File: config.mk
export PLATFORM = asap7
export DESIGN_NAME = frame_rate_monitor
export DESIGN_NICKNAME = d
export VERILOG_FILES = /design/src/rtl/frame_rate_monitor_pkg.sv /design/src/rtl/fps_edge_detect.sv /design/src/rtl/frame_rate_monitor.sv
export SDC_FILE = /design/constraint.sdc
export NUM_CORES = 1
export LEC_CHECK = 0
export ABC_AREA = 0
export BUFFER_PORTS_ARGS = -buffer_cell BUFx2_ASAP7_75t_R
export CORE_MARGIN = 1.2
export CORE_UTILIZATION = 55
export CORNER = BC
export CTS_BUF_LIST = BUFx4_ASAP7_75t_R BUFx8_ASAP7_75t_R
export CTS_CLUSTER_SIZE = 10
export DETAILED_ROUTE_END_ITERATION = 8
export PLACE_DENSITY = 0.79
export SLEW_MARGIN = 20
export SYNTH_ARGS = -nofsm -noshare
export SYNTH_HDL_FRONTEND = slang
export SYNTH_HIERARCHICAL = 1
export SYNTH_MINIMUM_KEEP_SIZE = 0
export SYNTH_SLANG_ARGS = --single-unit
File: constraint.sdc
# times in ps, capacitances in fF
create_clock -name clk -period 500 [get_ports clk]
set_clock_uncertainty 20 [all_clocks]
set_input_delay 125 -clock clk [delete_from_list [all_inputs] [get_ports clk]]
set_output_delay 125 -clock clk [all_outputs]
set_load 2 [all_outputs]
File: src/rtl/frame_rate_monitor_pkg.sv
// Shared FSM encoding and status-word layout for the frame rate monitor.
package frame_rate_monitor_pkg;

    typedef enum logic [1:0] {
        ST_DISABLED = 2'd0,
        ST_ARM      = 2'd1,
        ST_COUNT    = 2'd2
    } fsm_state_t;

    localparam int unsigned WORD_W    = 32;
    localparam int unsigned VALID_BIT = 31;
    localparam int unsigned STALL_BIT = 30;
    localparam int unsigned SEQ_LSB   = 16;
    localparam int unsigned SEQ_W     = 8;
    localparam int unsigned COUNT_LSB = 0;
    localparam int unsigned COUNT_W   = 16;
    localparam int unsigned EMPTY_W   = 8;

endpackage

File: src/rtl/fps_edge_detect.sv
// Registers vsync and emits a one-cycle frame_start on the selected edge.
module fps_edge_detect #(
    parameter int unsigned VSYNC_POL = 1
) (
    input  logic clk,
    input  logic resetn,
    input  logic vsync,
    output logic frame_start
);

    localparam bit RISING = (VSYNC_POL != 0);

    logic vsync_q;
    logic edge_c;

    // Edge of interest, compared against the previous vsync sample.
    always_comb begin
        edge_c = RISING ? (vsync & ~vsync_q) : (~vsync & vsync_q);
    end

    // Sample vsync and register the pulse (one cycle after the change).
    always_ff @(posedge clk) begin
        if (!resetn) begin
            vsync_q     <= 1'b0;
            frame_start <= 1'b0;
        end else begin
            vsync_q     <= vsync;
            frame_start <= edge_c;
        end
    end

endmodule

File: src/rtl/frame_rate_monitor.sv
// Counts frame starts per one-second window and measures the frame period.
module frame_rate_monitor
    import frame_rate_monitor_pkg::*;
#(
    parameter int unsigned CLK_FREQ_HZ   = 100_000_000,
    parameter int unsigned CNT_WIDTH     = 16,
    parameter int unsigned VSYNC_POL     = 1,
    parameter int unsigned STALL_WINDOWS = 2
) (
    input  logic        clk,
    input  logic        resetn,
    input  logic        enable,
    input  logic        vsync,
    output logic [31:0] frames_per_second,
    output logic [31:0] frame_period,
    output logic        fps_update
);

    localparam int unsigned TMR_W = $clog2(CLK_FREQ_HZ + 1);
    localparam logic [TMR_W-1:0]     TMR_LAST = TMR_W'(CLK_FREQ_HZ - 1);
    localparam logic [CNT_WIDTH-1:0] CNT_MAX  = '1;
    localparam logic [EMPTY_W-1:0]   STALL_TH = EMPTY_W'(STALL_WINDOWS);

    fsm_state_t           state_q, state_d;
    logic                 frame_start;
    logic [TMR_W-1:0]     timer_q;
    logic [CNT_WIDTH-1:0] run_cnt_q;
    logic [EMPTY_W-1:0]   empty_q;
    logic [31:0]          period_cnt_q;

    logic                 start_c;
    logic                 close_c;
    logic                 clear_c;
    logic [CNT_WIDTH-1:0] cnt_now_c;
    logic [EMPTY_W-1:0]   empty_now_c;

    fps_edge_detect #(
        .VSYNC_POL (VSYNC_POL)
    ) u_edge (
        .clk         (clk),
        .resetn      (resetn),
        .vsync       (vsync),
        .frame_start (frame_start)
    );

    // Next state and per-cycle control; disable overrides everything.
    always_comb begin
        state_d = state_q;
        start_c = 1'b0;
        close_c = 1'b0;
        clear_c = 1'b0;
        case (state_q)
            ST_DISABLED: begin
                if (enable) state_d = ST_ARM;
            end
            ST_ARM: begin
                if (frame_start) begin
                    state_d = ST_COUNT;
                    start_c = 1'b1;
                end
            end
            ST_COUNT: begin
                if (timer_q == TMR_LAST) close_c = 1'b1;
            end
            default: state_d = ST_DISABLED;
        endcase
        if (!enable) begin
            state_d = ST_DISABLED;
            start_c = 1'b0;
            close_c = 1'b0;
            clear_c = 1'b1;
        end
    end

    // Running count including this cycle's frame (saturating), and the
    // empty-window tally that would result if the window closed now.
    always_comb begin
        cnt_now_c = run_cnt_q;
        if ((state_q == ST_COUNT) && frame_start && (run_cnt_q != CNT_MAX))
            cnt_now_c = run_cnt_q + CNT_WIDTH'(1);
        if (cnt_now_c != '0)
            empty_now_c = '0;
        else if (empty_q == '1)
            empty_now_c = empty_q;
        else
            empty_now_c = empty_q + EMPTY_W'(1);
    end

    // State register, window timer, period measurement and publishing.
    always_ff @(posedge clk) begin
        if (!resetn) begin
            state_q           <= ST_DISABLED;
            timer_q           <= '0;
            run_cnt_q         <= '0;
            empty_q           <= '0;
            period_cnt_q      <= '0;
            frames_per_second <= '0;
            frame_period      <= '0;
            fps_update        <= 1'b0;
        end else begin
            state_q    <= state_d;
            fps_update <= 1'b0;
            if (clear_c) begin
                timer_q                      <= '0;
                run_cnt_q                    <= '0;
                empty_q                      <= '0;
                period_cnt_q                 <= '0;
                frames_per_second[VALID_BIT] <= 1'b0;
            end else if (start_c) begin
                // Arming frame: frame 1 of window 1, timer was 0 this cycle.
                timer_q      <= TMR_W'(1);
                run_cnt_q    <= CNT_WIDTH'(1);
                period_cnt_q <= 32'd1;
            end else if (state_q == ST_COUNT) begin
                if (frame_start) begin
                    frame_period <= period_cnt_q;
                    period_cnt_q <= 32'd1;
                end else if (period_cnt_q != 32'hFFFF_FFFF) begin
                    period_cnt_q <= period_cnt_q + 32'd1;
                end
                if (close_c) begin
                    timer_q   <= '0;
                    run_cnt_q <= '0;
                    empty_q   <= empty_now_c;
                    frames_per_second[COUNT_LSB +: COUNT_W] <= COUNT_W'(cnt_now_c);
                    frames_per_second[SEQ_LSB +: SEQ_W] <=
                        frames_per_second[SEQ_LSB +: SEQ_W] + SEQ_W'(1);
                    frames_per_second[VALID_BIT] <= 1'b1;
                    frames_per_second[STALL_BIT] <= (empty_now_c >= STALL_TH);
                    fps_update <= 1'b1;
                end else begin
                    timer_q   <= timer_q + TMR_W'(1);
                    run_cnt_q <= cnt_now_c;
                end
            end
        end
    end

endmodule
* Word level (Yosys, flattened, before mapping) *
Cells that the tools add are included.

word-level totals
  flip-flop bits (word level) = 146
  input bits = 4
  logic and storage cells = 71

operators by class
  add/subtract/negate cells = 5
  magnitude comparators = 1
  equal/unequal tests = 7
  muxes and demuxes = 22
  bitwise gates (word level) = 6
  reduce and logical (&&, ||, !) cells = 16

operator list
  operator                                                            count
  2-to-1 mux 32 bit                                                   2
  adder 32 x 1 -> 32 bit (second input constant)                      1
  2-to-1 mux 16 bit                                                   2
  inequality test 32 bit (second input constant)                      1
  adder 27 x 1 -> 27 bit (second input constant)                      1
  equality test 27 bit (second input constant)                        1
  2-to-1 mux 27 bit                                                   1
  adder 16 x 1 -> 16 bit (second input constant)                      1
  adder 8 x 1 -> 8 bit (second input constant)                        2
  2-to-1 mux 8 bit                                                    2
  inequality test 16 bit (second input constant)                      1
  nonzero test 16 bit                                                 1
  2-to-1 mux 1 bit                                                    13
  equality test 8 bit (second input constant)                         1
  greater-or-equal comparator 8 x 2 -> 1 bit (second input constant)  1
  AND reduction 2 bit                                                 4
  AND reduction 4 bit                                                 2
  case mux 2 bit (3 select lines)                                     1
  NOT 1 bit                                                           5
  nonzero test 2 bit                                                  2
  OR reduction 4 bit                                                  1
  AND reduction 3 bit                                                 1
  nonzero test 3 bit                                                  1
  OR reduction 3 bit                                                  1
  7 further kinds                                                     8

* Depth between registers and ports, before layout *
  depth after elaboration = 7
  depth in mapped cells = 10
  gate-level depth less buffers = 8

* Modules after synthesis *
Netlist, hierarchy kept.

by module, submodules not included
  module              instances  cells an instance  area an instance (um^2)  sequential area each (um^2)
  frame_rate_monitor  1          863                107.630                  41.990
  fps_edge_detect     1          5                  0.816                    0.583

* Least setup slack after synthesis *
OpenSTA, ideal clock, no wires.

  kind = in2reg
  from = in enable
  to = reg frames_per_second[22]
  library setup time = 15.3 ps
  arrival = 284.4 ps
  data required time = 464.7 ps
  slack = 180.3 ps
  cell stages on the path = 7
  cells stage by stage = AND4x1 > NAND2x1 > OR5x1 > BUFx3 > OR5x1 > OAI21x1 > AND3x1

between the ends
  cells in the longest elaborated chain, start to end = 3
  elaborated cells on any way between the ends = 4

RTL lines
  element                            line                       source
  from (decl)                        frame_rate_monitor.sv:12   input logic enable,
  2-to-1 mux 1 bit                   frame_rate_monitor.sv:67   if (!enable) begin
  NOT 1 bit (no line)                --
  AND reduction 4 bit (no line) (*)  --
  to (signal, indexed assignment)    frame_rate_monitor.sv:125  frames_per_second[COUNT_LSB +: COUNT_W] <= COUNT_W'(cnt_now_c);
  to (signal, indexed assignment)    frame_rate_monitor.sv:126  frames_per_second[SEQ_LSB +: SEQ_W] <=
  to (signal, indexed assignment)    frame_rate_monitor.sv:129  frames_per_second[STALL_BIT] <= (empty_now_c >= STALL_TH);
  to (decl)                          frame_rate_monitor.sv:14   output logic [31:0] frames_per_second,

Every way passes the cells marked *; elsewhere a longest branch is shown, timed or not.
A chain may end at the register's enable or synchronous reset.

* Worst setup path after layout *
  from = reg timer_q[0]
  to = reg frames_per_second[30]

between the ends
  cells in the longest elaborated chain, start to end = 5

RTL lines
  element                        line                       source
  from (decl)                    frame_rate_monitor.sv:26   logic [TMR_W-1:0] timer_q;
  from (signal assigned)         frame_rate_monitor.sv:132  timer_q <= timer_q + TMR_W'(1);
  equality test 27 bit           frame_rate_monitor.sv:63   if (timer_q == TMR_LAST) close_c = 1'b1;
  2-to-1 mux 1 bit               frame_rate_monitor.sv:63
  2-to-1 mux 1 bit               frame_rate_monitor.sv:52   case (state_q)
  2-to-1 mux 1 bit               frame_rate_monitor.sv:67
  AND reduction 4 bit (no line)  --

No other way between the ends.

==> flow_metrics.env <==
export IMPL_crit_arrival_ps=394
export IMPL_setup_reg_to_reg_worst_slack_ps=136
export IMPL_cts_repair_resized=0
export IMPL_routabilityCongestion=0.584
export IMPL_syn_inst=868
export IMPL_reg2reg_path_depth=7
export IMPL_detail_route_iter0_violations=244
export IMPL_clk_pin_slew_worst_paths_ps=13
export IMPL_launching_point_of_the_worst_reg2reg_path="timer_q[0]"
export IMPL_grt_first_pass_wirelength_um=3210
export IMPL_synth_simple_gate_area_frac=0.276
export IMPL_cts_htree_levels=4
export IMPL_start_util=0.563
export IMPL_design_portCount=69
export IMPL_detailedPlacementHpwl_um=1360
export IMPL_ys_flop_type="DFFHQNx1_ASAP7_75t_R"
export IMPL_report_final_setup_viol=0
export IMPL_cts_sinks=146
export IMPL_timing_critical_path_to_type="flop"
export IMPL_commonest_non_fill_non_tap_cell_in_the_layout="DFFHQNx1_ASAP7_75t_R"
export IMPL_netlist_area_leader_share=0.393
export IMPL_synthTopCellsByArea="DFFHQNx1_ASAP7_75t_R, AND3x1_ASAP7_75t_R, OA211x2_ASAP7_75t_R"
export IMPL_area_growth_synth_to_final_pct=7.46
export IMPL_ir_worst_vdd_mv=2.68
export IMPL_worstPathRequired_ps=530
export IMPL_m2Wirelength_um=783
export IMPL_hold_path_class="reg2reg"
export IMPL_timing_setup_critical_path_class="reg2reg"
export IMPL_post_route_util=0.605
export IMPL_async_reset_ff_frac=0
export IMPL_synth_largest_area_cell="DFFHQNx1_ASAP7_75t_R"
export IMPL_post_synth_cell_area_avg_um2=0.125
export IMPL_fmax_mhz=2750
export IMPL_antenna_violating_nets_left=0
export IMPL_synth_ff_latch_count=146
export IMPL_timing_hold_violations_final=0
export IMPL_wirelength_um=1980
export IMPL_core_area_um2=193
export IMPL_drt_pass1_iterations=4
export IMPL_grt_setup_unrepaired="no"
export IMPL_port_buffers=62
export IMPL_dieArea_um2=270
export IMPL_finish_net_count=909
export IMPL_register_area_um2=42.6
export IMPL_worstPathMaxFanout=23
export IMPL_share_of_post_route_cells_with_drive_strength_above_1=0.322
export IMPL_synth_compound_area_frac=0.198
export IMPL_detailroute_wirelength_m4_um=182
export IMPL_multi_input_comb_area_um2=55.8
export IMPL_run_status="complete, no violations"
export IMPL_clkLatencyLatePin_ps=59
export IMPL_via_per_instance_ratio=7.43
export IMPL_fillerInstances=1001
export IMPL_m3RoutedLength_um=955
export IMPL_cts_tree="done"
export IMPL_synth_adder_area_share=0
export IMPL_min_period_over_period=0.728
export IMPL_fp_dieH_um=16.4
export IMPL_most_common_layout_cells="DFFHQNx1_ASAP7_75t_R, INVx1_ASAP7_75t_R, AND3x1_ASAP7_75t_R"
export IMPL_count_of_buffers_added_by_post_cts_timing_repair_for_setup=0
export IMPL_power_density_nw_per_um2=7170
export IMPL_worst_slew_pin_slew_ps=168
export IMPL_cts_inserted_buffers=17
export IMPL_startpoint="timer_q[0]"
export IMPL_remaining_drc_errors=0
export IMPL_synth_comb_area_leader="simple AND/OR/NAND/NOR gates"
export IMPL_via_count=7583
export IMPL_slew_violations=0
export IMPL_globalRoute_totalOverflow=0
export IMPL_final_min_clock_period_ps=364
export IMPL_critPathCapture="frames_per_second[30]"
export IMPL_pin_count_of_the_biggest_net_entering_global_routing=61
export IMPL_leakagePower_nw=78.5
export IMPL_core_rowCount=51
export IMPL_mappedNetlistArea_um2=108
export IMPL_worst_r2r_endpoint="frames_per_second[30]"
export IMPL_fin_setup_tns_ps=0
export IMPL_chipWidth_um=16.4
export IMPL_root_buffer="BUFx4_ASAP7_75t_R"
export IMPL_seq_area_frac_synth=0.393
export IMPL_synth_distinct_cells=44
export IMPL_clockBufferDepth=2
export IMPL_globalRouteTotalUtil=0.0897
export IMPL_slew_headroom=0.475
export IMPL_synth_xor_area_frac=0.0403
export IMPL_start_kind="flop"
export IMPL_synth_yosys_warnings=33
export IMPL_wl_per_cell_um=1.94
export IMPL_cts_hold_buffers=0
export IMPL_first_global_vias=6910
export IMPL_diodes=0
export IMPL_max_cap_viol_count=0
layout make-up:
| class | count | share of cell area |
|---|---|---|
| tap | 102 | 0.0255 |
| inverter | 120 | 0.0450 |
| tie | 6 | 0.00225 |
| timing repair buffer | 70 | 0.0448 |
| clock buffer | 21 | 0.0303 |
| clock inverter | 11 | 0.00826 |
| sequential | 146 | 0.365 |
| multi-input combinational | 544 | 0.479 |
Yosys cell counts (2+ instances only):
| library cell | count |
|---|---|
| BUFx3_ASAP7_75t_R | 4 |
| AO32x1_ASAP7_75t_R | 3 |
| AOI211x1_ASAP7_75t_R | 2 |
| NOR2x1_ASAP7_75t_R | 33 |
| AO21x2_ASAP7_75t_R | 5 |
| XOR2x2_ASAP7_75t_R | 10 |
| AND3x1_ASAP7_75t_R | 75 |
| INVx1_ASAP7_75t_R | 120 |
| BUFx4f_ASAP7_75t_R | 2 |
| DFFHQNx1_ASAP7_75t_R | 146 |
| OR5x1_ASAP7_75t_R | 21 |
| BUFx6f_ASAP7_75t_R | 7 |
| AO221x1_ASAP7_75t_R | 2 |
| AND5x1_ASAP7_75t_R | 5 |
| OA211x2_ASAP7_75t_R | 56 |
| NOR3x1_ASAP7_75t_R | 8 |
| OR3x2_ASAP7_75t_R | 2 |
| OR2x2_ASAP7_75t_R | 22 |
| AND2x2_ASAP7_75t_R | 34 |
| AOI21x1_ASAP7_75t_R | 9 |
| OR4x1_ASAP7_75t_R | 23 |
| AND4x1_ASAP7_75t_R | 6 |
| XNOR2x1_ASAP7_75t_R | 3 |
| OR3x1_ASAP7_75t_R | 44 |
| AO21x1_ASAP7_75t_R | 61 |
| OA21x2_ASAP7_75t_R | 41 |
| XNOR2x2_ASAP7_75t_R | 14 |
| OAI21x1_ASAP7_75t_R | 13 |
| NAND2x1_ASAP7_75t_R | 38 |
| BUFx2_ASAP7_75t_R | 44 |
| AO22x1_ASAP7_75t_R | 2 |
registers in the layout (all words and copies together) (netlist names), 2 cells and up:
signal,cells
empty_q,8
period_cnt_q,32
frame_period,32
timer_q,27
run_cnt_q,16
frames_per_second,26
state_q,2
critical path, stage by stage, from the launching register on:
cell,delay [ps]
DFFHQNx1_ASAP7_75t_R,49
OR4x1_ASAP7_75t_R,30
OR4x1_ASAP7_75t_R,35
OR2x2_ASAP7_75t_R,23
OR5x1_ASAP7_75t_R,61
INVx1_ASAP7_75t_R,77
OA211x2_ASAP7_75t_R,35
OA21x2_ASAP7_75t_R,16
metrics by stage:
step	setup slack, ps	cell area [um2]	total power, mW	hold slack (ps)	instances
final	136	117	0.835	13.6	1020
after global routing	129	117	0.852	14.5	1020
after CTS	139	117	0.838	13.9	1020
after detailed placement	96.9	112	0.476	13.6	988
after global placement	98.7	112	0.476	13.3	988
after floorplan	180	109	0.475	12.8	873
per-layer routing:
| layer | up-vias | GRT usage | part of all wire |
|---|---|---|---|
| M7 | - | 0 | 0 |
| M6 | 0 | 0 | 0 |
| M5 | 0 | 0.0244 | 0.028 |
| M4 | 68 | 0.0227 | 0.092 |
| M3 | 432 | 0.174 | 0.48 |
| M2 | 4031 | 0.216 | 0.40 |
| M1 | 3052 | - | - |
worst min-delay path by stage:
stage	depth (start not counted)	from	to	slack, ps
5_1_grt	1	u_edge/vsync_q	u_edge/frame_start	14
4_1_cts	1	u_edge/vsync_q	u_edge/frame_start	14
3_3_place_gp	1	u_edge/vsync_q	u_edge/frame_start	13
3_5_place_dp	1	u_edge/vsync_q	u_edge/frame_start	14
6_report	1	u_edge/vsync_q	u_edge/frame_start	14
2_1_floorplan	1	u_edge/vsync_q	u_edge/frame_start	13
power by group:
part | switching [mW] | internal [mW] | total [mW] | leakage (nW)
clock | 0.179 | 0.195 | 0.373 | 3.76
combinational | 0.0152 | 0.00497 | 0.0202 | 50.7
sequential | 0.000761 | 0.441 | 0.442 | 24.1
total | 0.194 | 0.640 | 0.835 | 78.5
logic make-up after synthesis:
kind of cell              count (synthesis)
and+or+nand+nor                         317
xor gates and xnor gates                 27
AOI/OAI and AO/OA                       200
buffers and inverters                   177
DFF                                     146
other                                     1
(Power assumes the default switching activity.)
